==> src/rtl/prog_loader.sv <==
// rtl/prog_loader.sv - framed byte-stream loader writing instruction memory and gating CPU reset
module prog_loader #(
    parameter int         WORDS = 256,
    parameter logic [7:0] SYNC  = 8'hA5
) (
    input  logic        clk,
    input  logic        rst,
    input  logic        in_valid,
    input  logic [7:0]  in_data,
    output logic        in_ready,
    input  logic        start,
    output logic        mem_en,
    output logic        mem_we,
    output logic [31:0] mem_addr,
    output logic [31:0] mem_wdata,
    output logic        cpu_hold,
    output logic        done,
    output logic        err,
    output logic [15:0] words_loaded
);

    localparam logic [2:0] S_IDLE   = 3'd0;
    localparam logic [2:0] S_CNT_LO = 3'd1;
    localparam logic [2:0] S_CNT_HI = 3'd2;
    localparam logic [2:0] S_DATA   = 3'd3;
    localparam logic [2:0] S_WRITE  = 3'd4;
    localparam logic [2:0] S_CHK    = 3'd5;
    localparam logic [2:0] S_DONE   = 3'd6;
    localparam logic [2:0] S_ERR    = 3'd7;

    logic [2:0]  state;
    logic [15:0] count;
    logic [7:0]  csum;
    logic [1:0]  byte_idx;
    logic [23:0] shift;
    logic        accept;
    logic [15:0] count_next;
    logic        count_bad;

    assign in_ready = (state == S_IDLE) || (state == S_CNT_LO) || (state == S_CNT_HI) ||
                      (state == S_DATA) || (state == S_CHK);
    assign accept     = in_valid & in_ready;
    assign mem_en     = (state == S_WRITE);
    assign mem_we     = (state == S_WRITE);
    assign count_next = {in_data, count[7:0]};
    assign count_bad  = (count_next == 16'd0) || (32'(count_next) > WORDS);

    always_ff @(posedge clk or posedge rst) begin
        if (rst) begin
            state        <= S_IDLE;
            count        <= '0;
            csum         <= '0;
            byte_idx     <= '0;
            shift        <= '0;
            words_loaded <= '0;
            mem_addr     <= '0;
            mem_wdata    <= '0;
            cpu_hold     <= 1'b1;
            done         <= 1'b0;
            err          <= 1'b0;
        end else begin
            case (state)
                S_IDLE: begin
                    if (accept && in_data == SYNC)
                        state <= S_CNT_LO;
                end
                S_CNT_LO: begin
                    if (accept) begin
                        count[7:0] <= in_data;
                        state      <= S_CNT_HI;
                    end
                end
                S_CNT_HI: begin
                    if (accept) begin
                        count[15:8] <= in_data;
                        if (count_bad) begin
                            state <= S_ERR;
                            err   <= 1'b1;
                        end else begin
                            csum         <= '0;
                            byte_idx     <= '0;
                            words_loaded <= '0;
                            state        <= S_DATA;
                        end
                    end
                end
                S_DATA: begin
                    if (accept) begin
                        csum     <= csum ^ in_data;
                        byte_idx <= byte_idx + 2'd1;
                        shift    <= {in_data, shift[23:8]};
                        // Latch address/data on the last byte so they are stable through WRITE and hold afterwards
                        if (byte_idx == 2'd3) begin
                            mem_addr  <= {16'd0, words_loaded};
                            mem_wdata <= {in_data, shift[23:0]};
                            state     <= S_WRITE;
                        end
                    end
                end
                S_WRITE: begin
                    words_loaded <= words_loaded + 16'd1;
                    state        <= (words_loaded + 16'd1 == count) ? S_CHK : S_DATA;
                end
                S_CHK: begin
                    if (accept) begin
                        if (in_data == csum) begin
                            state    <= S_DONE;
                            done     <= 1'b1;
                            cpu_hold <= 1'b0;
                        end else begin
                            state <= S_ERR;
                            err   <= 1'b1;
                        end
                    end
                end
                default: begin
                    if (start) begin
                        state    <= S_IDLE;
                        done     <= 1'b0;
                        err      <= 1'b0;
                        cpu_hold <= 1'b1;
                    end
                end
            endcase
        end
    end

endmodule

==> config.mk <==
export PLATFORM = asap7
export DESIGN_NAME = prog_loader
export DESIGN_NICKNAME = d
export VERILOG_FILES = /design/src/rtl/prog_loader.sv
export SDC_FILE = /design/constraint.sdc
export NUM_CORES = 1
export LEC_CHECK = 0
export BUFFER_PORTS_ARGS = -buffer_cell BUFx2_ASAP7_75t_R
export CAP_MARGIN = 20
export CORE_MARGIN = 1
export CORE_UTILIZATION = 59
export CORNER = TC
export CTS_CLUSTER_DIAMETER = 40
export DETAILED_ROUTE_END_ITERATION = 16
export PLACE_DENSITY = 0.79
export SLEW_MARGIN = 20
export SYNTH_ARGS = -nofsm -noshare
export SYNTH_HDL_FRONTEND = slang
export SYNTH_SLANG_ARGS = --single-unit
==> constraint.sdc <==
# times in ps, capacitances in fF
create_clock -name clk -period 494 [get_ports clk]
set_input_delay 0 -clock clk [delete_from_list [all_inputs] [get_ports clk]]
set_output_delay 0 -clock clk [all_outputs]
set_load 0.5 [all_outputs]
==> flow_summary.toml, run 1 <==
[run_status]
outcome = "finished clean"

[sta]
final.setup.worst_slack_ps = 88.0
max_slew.worst_pin.slew_ps = 193
grt_setup_unrepaired = "no"
hold_viol = 0
setup-violations-final = 0
fin_crit_ps = 406
fmax_mhz = 2460
relSlewSlack_pct = 39.7
finClkSkew_ps = 4.77
timing.setup.tns_ps = 0
report.final.slew_viol_count = 0
fin_crit_sh_pct = 82.2

[yosys]
synth-simple-area-share_pct = 15.6
synthAdderAreaFrac_pct = 0
synth.top_cell.area_share_pct = 47.9
syn_avg_cell_area_um2 = 0.145
yosys.cell_types.count = 36
async_flop_share_pct = 100
synth_ff_type = "DFFASRHQNx1"
synth_compound_area_share_pct = 23.3
synth_area_leaders = "DFFASRHQNx1 48%, OA21x2 8.0%, AOI21x1 5.4%"
yosys_warnings = 1
ys_ff_latch = 120
syn_inst = 656
synth_comb_area_leader = "compound AO/OA/AOI/OAI gates"
yosysSeqAreaShare_pct = 47.9
synth_xor_area_share_pct = 3.90
synth_area_leader_cell = "DFFASRHQNx1"
synthesis.area_um2 = 94.9

[grt]
gr-total-overflow = 0
grt.m2_usage_pct = 26.2
grtUsagem4_pct = 3.46
grt_use_m3_pct = 22.3
track_usage_pct = 11.3
grt_first_pass_wirelength_mm = 3.11
grt-busiest-layer = "M2"
grt_max_degree = 50
grt_pass1_vias = 6303

[cells_and_area]
nFillCells = 791
multi_input_comb_area_um2 = 40.6
final_layout_size_suffix_gt1_share_pct = 32.3
fin_nets = 888
finalNonFillerCells = 980
fin_area_um2 = 113
diodes = 0
ff_latch_area_um2 = 45.5
syn_to_final_growth_pct = 19.3

[worst_setup_path]
critPathMaxFanout = 9
endpoint_kind = "flop"
path_class = "reg2reg"
critical_path_buf_inv_count = 0
reg2reg_from = "words_loaded[3]$_DFFE_PP0P_"
crit_arrival_ps = 469
slowest_delay_ps = 89
startpoint_type = "flop"
required_ps = 557
crit_family = "simple AND/OR/NAND/NOR gates"
cpMaxStageDelayCell = "OR5x1"
startpoint = "words_loaded[3]$_DFFE_PP0P_"
critPathMostFrequentCell = "AND5x1"
crit_path_cell_trace = "OR5x1, OR4x1, XNOR2x2, AND5x1, AND5x1, OA21x2"

[floorplanning]
num_rows = 46
fp.dieW_um = 14.7
io_pins = 98
die_area_um2 = 216
start_util_pct = 60.5
die_y_um = 14.7
core_um2 = 157

[clock_tree]
numCtsBuffers = 17
h-tree-depth = 4
cts_tree = "built"
cts-root-buf = "BUFx4"
clock_path_buffers = 2
cts.sinks = 120
cts_resized = 0
insertion_delay_ps = 83
postCtsSetupRepairBufs = 0
clkTransAtPathRegs_ps = 14
cts_hold_buf = 43

[detailed_routing]
drc_errors = 0
via_per_inst = 7.00
drt_iter0_drc = 153
wl_per_cell_um = 1.99
num_vias = 6860
routed_wl_mm = 1.95
detail-route-antenna-nets = 0
dr.pass1.iters = 4

[placement]
dp_hpwl_mm = 1.34
routabilityCongestion = 0.616
pre_cts_ws_ps = 98.3
place_area_um2 = 105
io_buffers = 81
placed_cells = 906

[job]
cap_violations = 0

[worst_hold_path]
hp-class = "in2async"

[power_and_ir_drop]
pwr-share-clk_pct = 21.2
switching_share_pct = 34.4
power_leakage_nw = 80.7
p_int_mw = 0.911
p_comb_share_pct = 39.9
vdd_ir_drop_max_mv = 3.19
total_power_mw = 1.39
p_sw_mw = 0.477
powerDensity_nw_per_um2 = 12300
pwr-share-seq_pct = 38.9
-- path summary, 6_finish.rpt --
kind,endpoint,slack (ps),depth (start not counted)
hold reg to reg,shift[7]$_DFFE_PP0P_,57,1
setup / recovery,state[2]$_DFFE_PP0P_,88,6
max in group asynchronous,shift[19]$_DFFE_PP0P_,370,8
min in group clk,cpu_hold$_DFFE_PP1P_,6,6
hold / removal,cpu_hold$_DFFE_PP1P_,6,7
setup reg to reg,state[2]$_DFFE_PP0P_,88,6
-- area by class of cell --
cell class	count	share of cell area [%]
Sequential cell	120	40.2
Multi-Input combinational cell	384	35.9
Timing Repair Buffer	135	8.88
Tie cell	136	5.25
Clock buffer	25	3.81
Inverter	82	3.19
Tap cell	92	2.37
Clock inverter	6	0.425
-- placed cells by master, fill, tap and decap left out, types with 2 or more instances in the layout --
cell type,n
OAI21x1,11
TIEHIx1,120
AOI22x1,4
TIELOx1,16
BUFx3,10
INVx3,5
OR4x1,11
OAI22x1,10
AO21x1,47
OR3x1,15
DFFASRHQNx1,120
NAND2x1,40
AOI21x1,44
AND3x1,51
AOI211x1,2
AND2x2,11
OR2x2,8
BUFx2,129
AO221x1,2
XOR2x2,9
OA21x2,74
OA31x2,3
NAND3x1,3
BUFx10,18
AND4x1,5
NOR3x1,3
XNOR2x2,13
OR5x1,3
AND5x1,4
AO32x1,2
INVx1,81
NOR2x1,4
-- cells by family after synthesis --
family,Yosys count
flip-flops,120
XOR/XNOR,23
AND/OR/NAND/NOR,159
buffers and inverters,150
AO/OA/AOI/OAI,202
other,2
-- per-stage QoR --
stage	util [%]	hold WS [ps]
2_1_floorplan	-	10.7
3_3_place_gp	67.1	33.5
3_5_place_dp	67.1	33.5
4_1_cts	72.2	4.08
5_1_grt	72.2	3.05
6_report	72.2	5.84
-- cells in the mapped netlist (all sizes together), types with 3 or more instances --
cell type	instances
INV	82
OR2	8
DFFASRHQN	120
OA21	74
XNOR2	14
OR4	11
NOR3	3
AND5	4
AND3	51
XOR2	9
AND2	11
OAI22	10
AO21	47
OR3	15
AOI22	4
NOR2	5
BUF	68
AOI21	44
NAND2	40
AND4	5
OR5	3
NAND3	3
OA31	3
OAI21	11
-- worst min-delay path: cells and delay by family --
| family | cells | cell delay, ps |
|---|---|---|
| buffers and inverters | 7 | 113 |
-- state kept, by name, summed over array words and instances (netlist names) --
| name | count |
|---|---|
| mem_wdata | 32 |
| shift | 24 |
| count | 16 |
| mem_addr | 16 |
| words_loaded | 16 |
| csum | 8 |
| state | 3 |
| byte_idx | 2 |
| cpu_hold | 1 |
| done | 1 |
| err | 1 |
-- routing by layer --
metal	share of wire, %	wire, um
M2	34	671
M3	49	965
M4	13	250
M5	3.4	66
M7	0	0
M6	0	0
-- power by group through the flow --
stage / combinational [mW] / clock [mW] / sequential (mW)
2_1_floorplan: 0.461 / 0 / 0.521
5_1_grt: 0.580 / 0.307 / 0.547
3_5_place_dp: 0.534 / 0 / 0.545
3_3_place_gp: 0.525 / 0 / 0.542
4_1_cts: 0.553 / 0.297 / 0.539
6_report: 0.554 / 0.294 / 0.540
Power figures use the tool's default switching activity.
==> run 2: changes to the inputs <==
CORE_UTILIZATION = 53   (was 59)
PLACE_DENSITY = 0.75   (was 0.79)
clock period = 360 ps   (was 494 ps; I/O delays follow)
==> flow_summary.toml, run 2 (same netlist as run 1, synthesis figures left out) <==
[cells_and_area]
largest_reg_flops = 32
final_common_cell = "BUFx2"
multi_input_comb_area_um2 = 40.6
final_util_pct = 65.8
final_layout_size_suffix_gt1_share_pct = 34.0
final_cell_mix = "122 x BUFx2, 120 x DFFASRHQNx1, 120 x TIEHIx1, 81 x INVx1, 74 x OA21x2"
largestRegisters = "mem_wdata: 32 flops, shift: 24 flops"
finalNonFillerCells = 1009
syn_to_final_growth_pct = 22.2
fin_area_um2 = 116
fin_nets = 910
top_register = "mem_wdata"
ff_latch_area_um2 = 45.5
diodes = 0
nFillCells = 904

[clock_tree]
cts_tree = "built"
h-tree-depth = 4
insertion_delay_ps = 83
cts.sinks = 120
clock_path_buffers = 2
clkTransAtPathRegs_ps = 15
cts_resized = 0
numCtsBuffers = 17
cts-root-buf = "BUFx4"

[detailed_routing]
drc_errors = 0
routed_wl_mm = 2.05
detail-route-antenna-nets = 0
drt_iter0_drc = 146
route.m4.wl_um = 250
via_per_inst = 6.97
wl_m3_mm = 1.03
wl_per_cell_um = 2.03
num_vias = 7028
dr.pass1.iters = 4
m2Wirelength_um = 701

[sta]
hold_viol = 0
timing.setup.tns_ps = 0
final.setup.worst_slack_ps = 5.43
finClkSkew_ps = 5.40
relSlewSlack_pct = 36.4
grt_setup_unrepaired = "no"
fin_crit_ps = 355
fmax_mhz = 2820
holdWs_ps = 2.97
max_slew.worst_pin.slew_ps = 204
fin_crit_sh_pct = 98.5
report.final.slew_viol_count = 0
setup-violations-final = 0

[grt]
grt_first_pass_wirelength_mm = 3.21
grt_max_degree = 49
grt_pass1_vias = 6416
gr-total-overflow = 0
track_usage_pct = 10.8

[worst_setup_path]
required_ps = 423
path_class = "reg2reg"
crit_arrival_ps = 418
startpoint_type = "flop"
r2r_setup_slack_ps = 5
endpoint_kind = "flop"
critPathMaxFanout = 15

[placement]
routabilityCongestion = 0.557
io_buffers = 81
place_area_um2 = 107
pre_cts_ws_ps = 12.8
dp_hpwl_mm = 1.41
placed_cells = 932

[job]
cap_violations = 0

[power_and_ir_drop]
powerDensity_nw_per_um2 = 16800
vdd_ir_drop_max_mv = 5.27
power_leakage_nw = 85.9
total_power_mw = 1.94

[floorplanning]
num_rows = 49
die_area_um2 = 237
fp.dieW_um = 15.4
die_y_um = 15.4
start_util_pct = 53.8
io_pins = 98
core_um2 = 176

[run_status]
outcome = "finished clean"

[worst_hold_path]
hp-class = "in2reg"
run 2: path summary, 6_finish.rpt:
check | startpoint | to | cells after the start
min in group asynchronous | rst | cpu_hold$_DFFE_PP1P_ | 7
worst min-delay path | in_valid | shift[13]$_DFFE_PP0P_ | 4
worst min register to register | mem_wdata[15]$_DFFE_PP0P_ | mem_wdata[15]$_DFFE_PP0P_ | 1
max in group asynchronous | rst | err$_DFFE_PP0P_ | 8
worst max register to register | words_loaded[0]$_DFFE_PP0P_ | state[2]$_DFFE_PP0P_ | 7
worst max-delay path | words_loaded[0]$_DFFE_PP0P_ | state[2]$_DFFE_PP0P_ | 7
run 2: area by class of cell:
| cell class | count | share of cell area [%] |
|---|---|---|
| flip-flops and latches | 120 | 39.2 |
| multi-input cells | 384 | 35.0 |
| tie cells | 136 | 5.13 |
| clock inverters | 12 | 1.13 |
| inverters | 82 | 3.12 |
| repair buffers | 157 | 10.6 |
| well taps | 98 | 2.46 |
| clock buffers | 20 | 3.38 |
run 2: metal layers:
metal	global-route usage, %	vias up	part of all wire [%]
M1	-	2531	-
M4	3.20	73	12
M2	24.9	3882	34
M3	21.5	542	50
M5	3.49	0	3.5
M7	0	-	0
M6	0	0	0
run 2: power by group:
group,internal (mW),leakage [nW],switching (mW),total [mW]
combinational,0.419,57.0,0.380,0.799
clock,0.241,7.13,0.181,0.422
sequential,0.601,21.8,0.122,0.723
total,1.26,85.9,0.683,1.94
run 2: worst max-delay path: stages, from the launching register on:
cell	delay (ps)
DFFASRHQNx1	61
OR5x1	61
BUFx6f	31
OR2x2	31
XNOR2x2	31
AND5x1	41
AND5x1	49
OA21x2	27
run 2: what timing repair did:
item	4_1_cts	5_1_grt
hold buffers	41	0
hold endpoints to repair	107	0
setup buffers	0	4
endpoints found under the setup margin	0	1
==> run 3: changes to the inputs <==
==> constraint.sdc (replaced) <==
# times in ps, capacitances in fF
create_clock -name clk -period 360 [get_ports clk]
set_input_delay 36 -clock clk [delete_from_list [all_inputs] [get_ports clk]]
set_output_delay 36 -clock clk [all_outputs]
set_load 0.5 [all_outputs]
==> flow_summary.toml, run 3 (same netlist as run 1, synthesis figures left out) <==
[run_status]
outcome = "finished clean"

[clock_tree]
insertion_delay_ps = 84
numCtsBuffers = 17
clkTransAtPathRegs_ps = 14
cts-root-buf = "BUFx4"
h-tree-depth = 4
cts.sinks = 120
clock_path_buffers = 2
cts_tree = "built"

[cells_and_area]
top_register = "mem_wdata"
fin_area_um2 = 114
final_cell_mix = "120 x DFFASRHQNx1, 120 x TIEHIx1, 93 x BUFx2, 80 x INVx1, 74 x OA21x2"
fin_nets = 878
largestRegisters = "mem_wdata: 32 flops, shift: 24 flops"
nFillCells = 905
final_layout_size_suffix_gt1_share_pct = 31.7
diodes = 0
syn_to_final_growth_pct = 19.7
largest_reg_flops = 32
final_util_pct = 64.4

[worst_setup_path]
startpoint_type = "flop"
rr_endpoint = "state[2]$_DFFE_PP0P_"
r2r_setup_slack_ps = 8
crit_arrival_ps = 415
required_ps = 424
endpoint_kind = "flop"
reg2reg_from = "words_loaded[5]$_DFFE_PP0P_"
rr_worst_depth = 6
path_class = "reg2reg"
critPathMaxFanout = 5

[sta]
fin_crit_sh_pct = 97.7
fin_crit_ps = 352
final.setup.worst_slack_ps = 8.29
timing.setup.tns_ps = 0
finClkSkew_ps = 6.58
max_slew.worst_pin.slew_ps = 136
hold_viol = 0
grt_setup_unrepaired = "no"
fmax_mhz = 2840
relSlewSlack_pct = 57.5
report.final.slew_viol_count = 0
setup-violations-final = 0

[placement]
pre_cts_ws_ps = 12.7
place_area_um2 = 108
io_buffers = 81
dp_hpwl_mm = 1.40
routabilityCongestion = 0.558

[detailed_routing]
via_per_inst = 6.89
drc_errors = 0
routed_wl_mm = 1.90
drt_iter0_drc = 161
highest_layer = "M5"
wl_m3_um = 936
m2Wirelength_um = 696
num_vias = 6734
route.m4.wl_um = 222
wl_per_cell_um = 1.94
detail-route-antenna-nets = 0
dr.pass1.iters = 4

[worst_hold_path]
min_from = "in_data[6]"
whs_path_depth = 3
whs_endpoint = "shift[22]$_DFFE_PP0P_"
hp-class = "in2reg"

[floorplanning]
die_y_um = 15.4
die_area_um2 = 237
io_pins = 98
num_rows = 49
fp.dieW_um = 15.4
core_um2 = 176
start_util_pct = 53.8

[grt]
track_usage_pct = 10.2
gr-total-overflow = 0
grt_max_degree = 49
grt_pass1_vias = 6251
grt_first_pass_wirelength_mm = 3.08

[power_and_ir_drop]
powerDensity_nw_per_um2 = 16900
power_leakage_nw = 83.5
vdd_ir_drop_max_mv = 4.33
total_power_mw = 1.92

[job]
cap_violations = 0
## run 3: cell types whose count changed in the layout (fill, tap and decap cells not counted), moves of 2 or more
cell | before | now
BUFx10 | 17 | 19
BUFx2 | 122 | 93
BUFx3 | 30 | 28
INVx4 | 1 | 3
INVx6 | 2 | 0
## run 3: final cells by class
class	instances	area [um2]	share of cell area, %
Clock inverter	9	0.758	0.667
Sequential cell	120	45.5	40.0
Tap cell	98	2.86	2.51
Clock buffer	23	4.30	3.78
Multi-Input combinational cell	384	40.7	35.8
Inverter	82	3.65	3.21
Tie cell	136	5.95	5.23
Timing Repair Buffer	125	9.93	8.74
## run 3: critical path, cell delays in order (launching register included)
cell and delay, ps:
DFFASRHQNx1 74, OR4x1 52, OR4x1 59, XNOR2x2 36
AND5x1 38, AND5x1 48, OA21x2 27
## run 3: how the worst max path moves through the flow
stage	startpoint	to	slack [ps]	cells past startpoint
finish	words_loaded[5]$_DFFE_PP0P_	state[2]$_DFFE_PP0P_	8	6
floorplan	words_loaded[9]$_DFFE_PP0P_	state[2]$_DFFE_PP0P_	0.1	7
CTS	state[1]$_DFFE_PP0P_	mem_we	5	6
global placement	words_loaded[5]$_DFFE_PP0P_	state[2]$_DFFE_PP0P_	18	6
detailed placement	words_loaded[5]$_DFFE_PP0P_	state[2]$_DFFE_PP0P_	13	6
global route	state[1]$_DFFE_PP0P_	mem_we	2	6
## run 3: repair_timing
| action | CTS | global route |
|---|---|---|
| setup buffers | 0 | 0 |
| resized for setup | 3 | 1 |
| endpoints found under the hold margin | 51 | 5 |
| hold buffers | 7 | 3 |
| pin swaps | 0 | 0 |
| endpoints found under the setup margin | 2 | 2 |
## run 3: per-layer routing
metal,global-route usage (%),vias up
M5,2.75,0
M2,25.0,3728
M7,0,-
M1,-,2468
M6,0,0
M4,2.93,59
M3,19.7,479
## run 3: power breakdown
group | internal [mW] | switching (mW) | leakage, nW
combinational | 0.407 | 0.371 | 54.5
sequential | 0.601 | 0.120 | 21.8
clock | 0.254 | 0.169 | 7.20
## run 3: metrics by stage
step / hold WS (ps) / instances
global route: 1.34 / 977
detailed placement: 57.2 / 935
global placement: 57.3 / 935
floorplan: 46.7 / 790
finish: 5.69 / 977
CTS: 2.57 / 974
